===== config.mk =====
export PLATFORM = ihp-sg13g2
export DESIGN_NAME = vga_timing_gen
export DESIGN_NICKNAME = d
export VERILOG_FILES = /design/src/rtl/vga_timing_pkg.sv /design/src/rtl/vga_axis_counter.sv /design/src/rtl/vga_timing_gen.sv
export SDC_FILE = /design/constraint.sdc
export NUM_CORES = 1
export LEC_CHECK = 0
export BUFFER_PORTS_ARGS = -buffer_cell sg13g2_buf_2
export CORE_ASPECT_RATIO = 1.1
export CORE_MARGIN = 35
export CORE_UTILIZATION = 57
export CTS_BUF_LIST = sg13g2_buf_8 sg13g2_buf_16
export DETAILED_ROUTE_END_ITERATION = 8
export HOLD_SLACK_MARGIN = 0.1
export MAX_ROUTING_LAYER = Metal4
export PLACE_DENSITY = 0.81
export SLEW_MARGIN = 40
export SYNTH_ARGS = -nofsm -noshare
export SYNTH_HDL_FRONTEND = slang
export SYNTH_SLANG_ARGS = --single-unit

===== constraint.sdc =====
create_clock -name clk25m -period 1.4 [get_ports clk25m]
set_clock_uncertainty 0.05 [all_clocks]
set_input_delay 0.14 -clock clk25m [delete_from_list [all_inputs] [get_ports clk25m]]
set_output_delay 0.14 -clock clk25m [all_outputs]
set_load 0.005 [all_outputs]

===== src/rtl/vga_timing_pkg.sv =====
// Shared VGA mode constants and frame-size helpers.
// Each mode is stored as active/front-porch/sync/back-porch counts per axis.
package vga_timing_pkg;

    localparam int VGA640_H_ACTIVE = 640;
    localparam int VGA640_H_FP     = 16;
    localparam int VGA640_H_SYNC   = 96;
    localparam int VGA640_H_BP     = 48;
    localparam int VGA640_V_ACTIVE = 480;
    localparam int VGA640_V_FP     = 10;
    localparam int VGA640_V_SYNC   = 2;
    localparam int VGA640_V_BP     = 33;

    localparam int SVGA800_H_ACTIVE = 800;
    localparam int SVGA800_H_FP     = 40;
    localparam int SVGA800_H_SYNC   = 128;
    localparam int SVGA800_H_BP     = 88;
    localparam int SVGA800_V_ACTIVE = 600;
    localparam int SVGA800_V_FP     = 1;
    localparam int SVGA800_V_SYNC   = 4;
    localparam int SVGA800_V_BP     = 23;

    typedef enum logic [1:0] {
        REG_ACTIVE = 2'd0,
        REG_FP     = 2'd1,
        REG_SYNC   = 2'd2,
        REG_BP     = 2'd3
    } axis_region_e;

    function automatic int h_total(input int active, input int fp, input int sync, input int bp);
        return active + fp + sync + bp;
    endfunction

    function automatic int v_total(input int active, input int fp, input int sync, input int bp);
        return active + fp + sync + bp;
    endfunction

endpackage


===== src/rtl/vga_axis_counter.sv =====
// One timing axis: wrapping position counter plus active/sync region decode.
// Decode outputs describe the current (pre-increment) count.
module vga_axis_counter
    import vga_timing_pkg::*;
#(
    parameter int ACTIVE = 800,
    parameter int FP     = 40,
    parameter int SYNC   = 128,
    parameter int BP     = 88,
    parameter bit POL    = 1'b0,
    parameter int CW     = 11
) (
    input  logic          clk_i,
    input  logic          rst_ni,
    input  logic          tick_i,
    output logic [CW-1:0] cnt_o,
    output logic          active_o,
    output logic          sync_o
);

    localparam int TOTAL = h_total(ACTIVE, FP, SYNC, BP);

    generate
        if (ACTIVE == 0 || FP == 0 || SYNC == 0 || BP == 0 || (2 ** CW) < TOTAL) begin : g_bad_params
            $error("vga_axis_counter: zero timing field or CW too narrow for axis total");
        end
    endgenerate

    localparam logic [CW-1:0] LAST     = CW'(TOTAL - 1);
    localparam logic [CW-1:0] ACT_END  = CW'(ACTIVE);
    localparam logic [CW-1:0] SYNC_BEG = CW'(ACTIVE + FP);
    localparam logic [CW-1:0] SYNC_END = CW'(ACTIVE + FP + SYNC);
    localparam logic [CW-1:0] ONE      = CW'(1);

    logic [CW-1:0] cnt_q;
    logic [CW-1:0] cnt_d;
    axis_region_e  region_s;

    // Position register
    always_ff @(posedge clk_i) begin
        if (!rst_ni) begin
            cnt_q <= '0;
        end else begin
            cnt_q <= cnt_d;
        end
    end

    // Next position: advance on tick, wrap after the last position
    always_comb begin
        cnt_d = cnt_q;
        if (tick_i) begin
            if (cnt_q == LAST) begin
                cnt_d = '0;
            end else begin
                cnt_d = cnt_q + ONE;
            end
        end else begin
            cnt_d = cnt_q;
        end
    end

    // Region classification of the current position
    always_comb begin
        region_s = REG_ACTIVE;
        if (cnt_q < ACT_END) begin
            region_s = REG_ACTIVE;
        end else if (cnt_q < SYNC_BEG) begin
            region_s = REG_FP;
        end else if (cnt_q < SYNC_END) begin
            region_s = REG_SYNC;
        end else begin
            region_s = REG_BP;
        end
    end

    // Region to output levels
    always_comb begin
        active_o = 1'b0;
        sync_o   = ~POL;
        case (region_s)
            REG_ACTIVE: active_o = 1'b1;
            REG_SYNC:   sync_o   = POL;
            REG_FP:     active_o = 1'b0;
            REG_BP:     active_o = 1'b0;
            default: begin
                active_o = 1'b0;
                sync_o   = ~POL;
            end
        endcase
    end

    assign cnt_o = cnt_q;

endmodule


===== src/rtl/vga_timing_gen.sv =====
// VGA timing generator: horizontal and vertical axis counters feeding a
// registered output stage that presents the pre-increment position.
module vga_timing_gen
    import vga_timing_pkg::*;
#(
    parameter int H_ACTIVE = SVGA800_H_ACTIVE,
    parameter int H_FP     = SVGA800_H_FP,
    parameter int H_SYNC   = SVGA800_H_SYNC,
    parameter int H_BP     = SVGA800_H_BP,
    parameter int V_ACTIVE = SVGA800_V_ACTIVE,
    parameter int V_FP     = SVGA800_V_FP,
    parameter int V_SYNC   = SVGA800_V_SYNC,
    parameter int V_BP     = SVGA800_V_BP,
    parameter bit HS_POL   = 1'b0,
    parameter bit VS_POL   = 1'b0,
    parameter int CW       = 11
) (
    input  logic          clk25m,
    input  logic          rst_n,
    input  logic          en,
    output logic          hsync,
    output logic          vsync,
    output logic          de,
    output logic [CW-1:0] pix_x,
    output logic [CW-1:0] pix_y,
    output logic          line_start,
    output logic          frame_start,
    output logic          vblank
);

    localparam int            H_TOTAL = h_total(H_ACTIVE, H_FP, H_SYNC, H_BP);
    localparam logic [CW-1:0] H_LAST  = CW'(H_TOTAL - 1);

    logic [CW-1:0] h_cnt_s;
    logic [CW-1:0] v_cnt_s;
    logic          h_active_s, v_active_s;
    logic          h_sync_s, v_sync_s;
    logic          v_tick_s;

    // The vertical axis steps only on the tick that wraps the horizontal one
    assign v_tick_s = en & (h_cnt_s == H_LAST);

    vga_axis_counter #(
        .ACTIVE(H_ACTIVE), .FP(H_FP), .SYNC(H_SYNC), .BP(H_BP), .POL(HS_POL), .CW(CW)
    ) u_h_axis (
        .clk_i   (clk25m),
        .rst_ni  (rst_n),
        .tick_i  (en),
        .cnt_o   (h_cnt_s),
        .active_o(h_active_s),
        .sync_o  (h_sync_s)
    );

    vga_axis_counter #(
        .ACTIVE(V_ACTIVE), .FP(V_FP), .SYNC(V_SYNC), .BP(V_BP), .POL(VS_POL), .CW(CW)
    ) u_v_axis (
        .clk_i   (clk25m),
        .rst_ni  (rst_n),
        .tick_i  (v_tick_s),
        .cnt_o   (v_cnt_s),
        .active_o(v_active_s),
        .sync_o  (v_sync_s)
    );

    logic          hsync_q, hsync_d;
    logic          vsync_q, vsync_d;
    logic          de_q, de_d;
    logic [CW-1:0] pix_x_q, pix_x_d;
    logic [CW-1:0] pix_y_q, pix_y_d;
    logic          line_start_q, line_start_d;
    logic          frame_start_q, frame_start_d;
    logic          vblank_q, vblank_d;

    // Output stage next-state: capture current position on a tick; pulses drop otherwise
    always_comb begin
        hsync_d       = hsync_q;
        vsync_d       = vsync_q;
        de_d          = de_q;
        pix_x_d       = pix_x_q;
        pix_y_d       = pix_y_q;
        line_start_d  = 1'b0;
        frame_start_d = 1'b0;
        vblank_d      = vblank_q;
        if (en) begin
            hsync_d       = h_sync_s;
            vsync_d       = v_sync_s;
            de_d          = h_active_s & v_active_s;
            pix_x_d       = h_cnt_s;
            pix_y_d       = v_cnt_s;
            line_start_d  = (h_cnt_s == '0);
            frame_start_d = (h_cnt_s == '0) && (v_cnt_s == '0);
            vblank_d      = ~v_active_s;
        end else begin
            line_start_d  = 1'b0;
            frame_start_d = 1'b0;
        end
    end

    // Output registers
    always_ff @(posedge clk25m) begin
        if (!rst_n) begin
            hsync_q       <= ~HS_POL;
            vsync_q       <= ~VS_POL;
            de_q          <= 1'b0;
            pix_x_q       <= '0;
            pix_y_q       <= '0;
            line_start_q  <= 1'b0;
            frame_start_q <= 1'b0;
            vblank_q      <= 1'b0;
        end else begin
            hsync_q       <= hsync_d;
            vsync_q       <= vsync_d;
            de_q          <= de_d;
            pix_x_q       <= pix_x_d;
            pix_y_q       <= pix_y_d;
            line_start_q  <= line_start_d;
            frame_start_q <= frame_start_d;
            vblank_q      <= vblank_d;
        end
    end

    assign hsync       = hsync_q;
    assign vsync       = vsync_q;
    assign de          = de_q;
    assign pix_x       = pix_x_q;
    assign pix_y       = pix_y_q;
    assign line_start  = line_start_q;
    assign frame_start = frame_start_q;
    assign vblank      = vblank_q;

endmodule


==> flow_summary.toml, run 1 <==
[logic_synthesis]
muxShareOfSynthArea = 0.00425
ys_types = 25
synth_comb_area_leader = "simple AND/OR/NAND/NOR gates"
ys_ff_latch = 50
synth-compound-area-share = 0.0702
synth-seq-area-share = 0.574
synth_area_mm2 = 0.00427
synth-xor-area-share = 0.0748
synth.avg_cell_area_um2 = 17.1
yosys.area_share.simple = 0.247
synthTopCellsByArea = "dfrbpq_1 57%, nand2_1 8.5%, a21oi_1 6.0%, nor2_1 5.4%, xnor2_1 3.7%"
netlist.area_leader.share = 0.574
yosys_warnings = 1
yosys.area.top_type = "dfrbpq_1"
postSynthCellCount = 249

[critical_path]
crit_path_max_fanout = 5
path_class = "flop to flop"
crit_buf_inv = 1
cpPeakStageDelay_ns = 0.23
cp_slowest_cell = "dfrbpq_1"
critPathArrivalTime_ns = 1.32
critPathCaptureType = "flop"
cp.required_ns = 1.40
critPathTopFamily = "simple AND/OR/NAND/NOR gates"
crit_chain = "nand4_1 -> buf_4 -> nor4_2 -> nand4_1 -> xor2_1 -> nor3_2"
startpoint_type = "flop"
cpMostUsedCell = "nand4_1"

[global_route]
track_usage = 0.0574
grt_pass1_vias = 1926
antenna_found_initial = 0
grt_pass1_wl_um = 11700
grt_max_degree = 9
grt-ovfl-total = 0

[final_layout]
n_antenna_cell = 0
fillers = 336
areaGrowthSynthToFinish_pct = 22.4
final_cell_mix = "50 x nand2_1, 50 x dfrbpq_1, 50 x tiehi"
final_util = 0.732
layout-drive-gt1-share = 0.131
nets = 351

[sta]
setup_tns_ns = 0
final-setup-viol-count = 0
rsz0062_at_grt = "no"
timing.final.crit_period_ns = 1.33
finalHoldViolations = 0
fmax_mhz = 755
relSlewSlack = 0.898
layout_worst_path_cycle_share = 0.946
drv_fanout = 0
tightest_slew_ns = 0.257
maxSlewViolCount = 0

[die]
rows = 23
die_width_um = 153
fp.dieH_um = 161
io_pins = 31
core-area_mm2 = 0.00714
dieArea_mm2 = 0.0245
tap-cell-count = 0
start_util = 0.598

[clocking]
cts_made_buffers = 9
clk_pin_slew_ns = 0.03
clk_path_buf_depth = 2
cts-root-buf = "buf_8"
htree_levels = 3
insertion_delay_ns = 0.17
ctsResizeCount = 0
cts.sinks = 50
cts_tree = "built"

[run]
drv_cap = 0

[power_and_ir_drop]
power_density_mw_per_mm2 = 548
p_leak_nw = 142
p_total_mw = 2.86
peakVddDrop_mv = 11.6

[place]
gp_congestion = 0.617
io_buffer_count = 30
hpwl_um = 5750

[drt]
drc = 0
routed_wl_um = 7300
firstDrtPassIters = 4
routedWlPerCell_um = 20.7
via_per_inst = 5.26
vias = 1852
antenna_left = 0
drtIter0Drc = 86

[hold_path]
hold_class = "input pin to flop"

[run_status]
status = "completed"
-- registers in the layout, indices dropped and copies added (netlist names) --
name            cells
line_start          1
vblank              1
hsync               1
u_v_axis.cnt_o     11
pix_x              11
frame_start         1
pix_y              11
de                  1
u_h_axis.cnt_o     11
vsync               1
-- logic make-up after synthesis --
| family | Yosys count |
|---|---|
| and+or+nand+nor | 124 |
| DFF | 50 |
| AOI/OAI and AO/OA | 33 |
| xor gates and xnor gates | 22 |
| buffers and inverters | 18 |
| muxes | 1 |
| other | 1 |
-- power by group --
group	total [mW]	internal, mW	switching [mW]
sequential	1.95	1.94	0.00707
clock	0.830	0.485	0.345
combinational	0.0785	0.0233	0.0552
total	2.86	2.45	0.407
-- cell usage after synthesis --
library cell	n
a21oi_1	28
nor4_1	7
and3_2	1
o21ai_1	5
mux2_1	1
nor2_1	32
and2_1	5
nand2_1	50
xor2_1	11
xnor2_1	11
buf_2	1
and4_1	3
or3_1	1
dfrbpq_1	50
nor2_2	1
nand3_1	8
nor4_2	1
nor3_2	2
inv_1	7
nand4_1	7
or2_1	2
nand2b_1	1
buf_1	10
nor3_1	3
tiehi	1
-- stage by stage --
stage | instances | hold WS, ns | area (um2) | setup WS [ns]
3_5_place_dp | 335 | 0.246 | 4950 | 0.0946
4_1_cts | 351 | 0.133 | 5210 | 0.0642
5_1_grt | 352 | 0.144 | 5220 | 0.00195
2_1_floorplan | 298 | 0.155 | 4620 | 0.256
3_3_place_gp | 335 | 0.243 | 4950 | 0.151
6_report | 352 | 0.140 | 5220 | 0.0749
-- layout make-up --
cell class | instances | area [um2] | share of cell area
clock inverters | 6 | 32.7 | 0.00625
clock buffers | 9 | 212 | 0.0407
multi-input cells | 180 | 1690 | 0.324
repair buffers | 50 | 435 | 0.0834
inverters | 7 | 38.1 | 0.00730
tie cells | 50 | 363 | 0.0695
flip-flops and latches | 50 | 2450 | 0.469
-- tightest hold or removal path, cell delays in order --
cell	delay (ns)
buf_2	0.09
nand2_1	0.05
a21oi_1	0.05
-- layer usage --
layer / track usage / vias up / wire length [um]
Metal1: - / 1027 / -
Metal3: 0.0713 / 26 / 3430
Metal2: 0.0971 / 799 / 3760
Metal5: - / - / 0
Metal4: 0 / 0 / 113
-- worst paths after layout --
path / endpoint / slack [ns] / start / cells after the start
worst max register to register: u_h_axis.cnt_o[10] / 0.07 / u_h_axis.cnt_o[2] / 6
worst min register to register: de / 0.25 / de / 2
worst max-delay path: u_h_axis.cnt_o[10] / 0.07 / u_h_axis.cnt_o[2] / 6
worst min-delay path: pix_x[1] / 0.14 / en / 3
-- repair_timing --
item                                    4_1_cts  5_1_grt
endpoints found under the setup margin        0        6
hold endpoints to repair                      2        0
hold buffers                                  1        0
setup buffers                                 0        1
(Power assumes the default switching activity.)
==> run 2, diff against run 1 <==
==> constraint.sdc (replaced) <==
create_clock -name clk25m -period 1.5 [get_ports clk25m]
set_clock_uncertainty 0.05 [all_clocks]
set_input_delay 0.15 -clock clk25m [delete_from_list [all_inputs] [get_ports clk25m]]
set_output_delay 0.15 -clock clk25m [all_outputs]
set_load 0.005 [all_outputs]
==> flow_summary.toml, run 2 (same netlist as run 1, synthesis figures left out) <==
[run_status]
status = "completed"

[die]
rows = 23
fp.dieH_um = 161
core-area_mm2 = 0.00714
die_width_um = 153
io_pins = 31
start_util = 0.598
dieArea_mm2 = 0.0245
tap-cell-count = 0

[sta]
maxSlewViolCount = 0
layout_worst_path_cycle_share = 0.897
tightest_slew_ns = 0.267
hold_ws_ns = 0.112
finalHoldViolations = 0
relSlewSlack = 0.894
drv_fanout = 0
setup_ws_ns = 0.155
fmax_mhz = 744
timing.final.crit_period_ns = 1.34
final-setup-viol-count = 0
setup_tns_ns = 0
rsz0062_at_grt = "no"

[place]
gp_congestion = 0.618
dp_slack_ns = 0.169
io_buffer_count = 30
hpwl_um = 5820

[clocking]
cts_hold_buf = 0
cts.sinks = 50
clk_path_buf_depth = 2
clk_pin_slew_ns = 0.03
cts_tree = "built"
cts-root-buf = "buf_8"
cts_made_buffers = 9
postCtsSetupBuffers = 0
insertion_delay_ns = 0.17
htree_levels = 3
ctsResizeCount = 0

[global_route]
grt_pass1_vias = 1976
grt_max_degree = 9
track_usage = 0.0589
grt_pass1_wl_um = 12200
grt-ovfl-total = 0
antenna_found_initial = 0

[final_layout]
multi_input_area_mm2 = 0.00169
layout-drive-gt1-share = 0.126
nets = 348
final_cell_mix = "50 x nand2_1, 50 x dfrbpq_1, 50 x tiehi"
areaGrowthSynthToFinish_pct = 21.4
fillers = 328
n_antenna_cell = 0
ff_latch_area_mm2 = 0.00245

[drt]
via_per_inst = 5.41
drtIter0Drc = 120
firstDrtPassIters = 4
routedWlPerCell_um = 21.5
antenna_left = 0
routed_wl_um = 7500
drc = 0
vias = 1888

[power_and_ir_drop]
clkPwrFrac = 0.292
peakVddDrop_mv = 17.8
p_int_mw = 2.29
p_leak_nw = 144
p_sw_frac = 0.144
power_frac_comb = 0.027
pwr-share-seq = 0.681
power_density_mw_per_mm2 = 516
p_switching_uw = 386

[critical_path]
path_class = "flop to flop"
critPathArrivalTime_ns = 1.34
startpoint_type = "flop"
critPathCaptureType = "flop"
cp.required_ns = 1.50
crit_path_max_fanout = 6

[run]
drv_cap = 0

[hold_path]
hold_class = "input pin to flop"
run 2: cell count changes in the layout (fill, tap and decap cells not counted):
cell           previous run  this run
buf_2                    31        30
buf_4                     1         0
dlygate4sd3_1             1         0
run 2: per-stage QoR:
stage	power, mW	utilization	instances	instance area (um2)
finish	2.67	0.726	349	5180
global route	2.75	0.726	349	5180
CTS	2.69	0.726	349	5180
detailed placement	1.91	0.692	334	4940
global placement	1.91	0.692	334	4940
floorplan	1.88	-	298	4620
run 2: path summary, 6_finish.rpt:
path	start	endpoint	slack (ns)	cells after the start
hold reg to reg	pix_x[10]	pix_x[10]	0.25	2
hold / removal	rst_n	hsync	0.11	2
setup / recovery	u_h_axis.cnt_o[1]	u_v_axis.cnt_o[5]	0.16	5
setup reg to reg	u_h_axis.cnt_o[1]	u_v_axis.cnt_o[5]	0.16	5
run 2: final cells by class:
| cell class | instances | area share |
|---|---|---|
| flip-flops and latches | 50 | 0.473 |
| multi-input cells | 180 | 0.326 |
| repair buffers | 47 | 0.0763 |
| tie cells | 50 | 0.0700 |
| clock buffers | 9 | 0.0410 |
| inverters | 7 | 0.00735 |
| clock inverters | 6 | 0.00630 |
run 2: per-layer routing:
layer | vias up | GRT usage | routed length (um)
Metal1 | 1017 | - | -
Metal2 | 847 | 0.105 | 3880
Metal3 | 24 | 0.0692 | 3420
Metal4 | 0 | 0 | 202
Metal5 | - | - | 0
run 2: worst max-delay path, cell delays in order (launching register included):
cell      delay (ns)
dfrbpq_1        0.24
nand4_1         0.27
nor2_2          0.19
nand3_1         0.16
o21ai_1         0.23
nor2_1          0.08
run 2: power groups by stage:
stage                     sequential, mW  combinational, mW  clock (mW)
after floorplan                     1.84             0.0454           0
after global placement              1.84             0.0710           0
after detailed placement            1.84             0.0712           0
after CTS                           1.82             0.0715       0.798
after global routing                1.82             0.0836       0.842
final                               1.82             0.0729       0.780
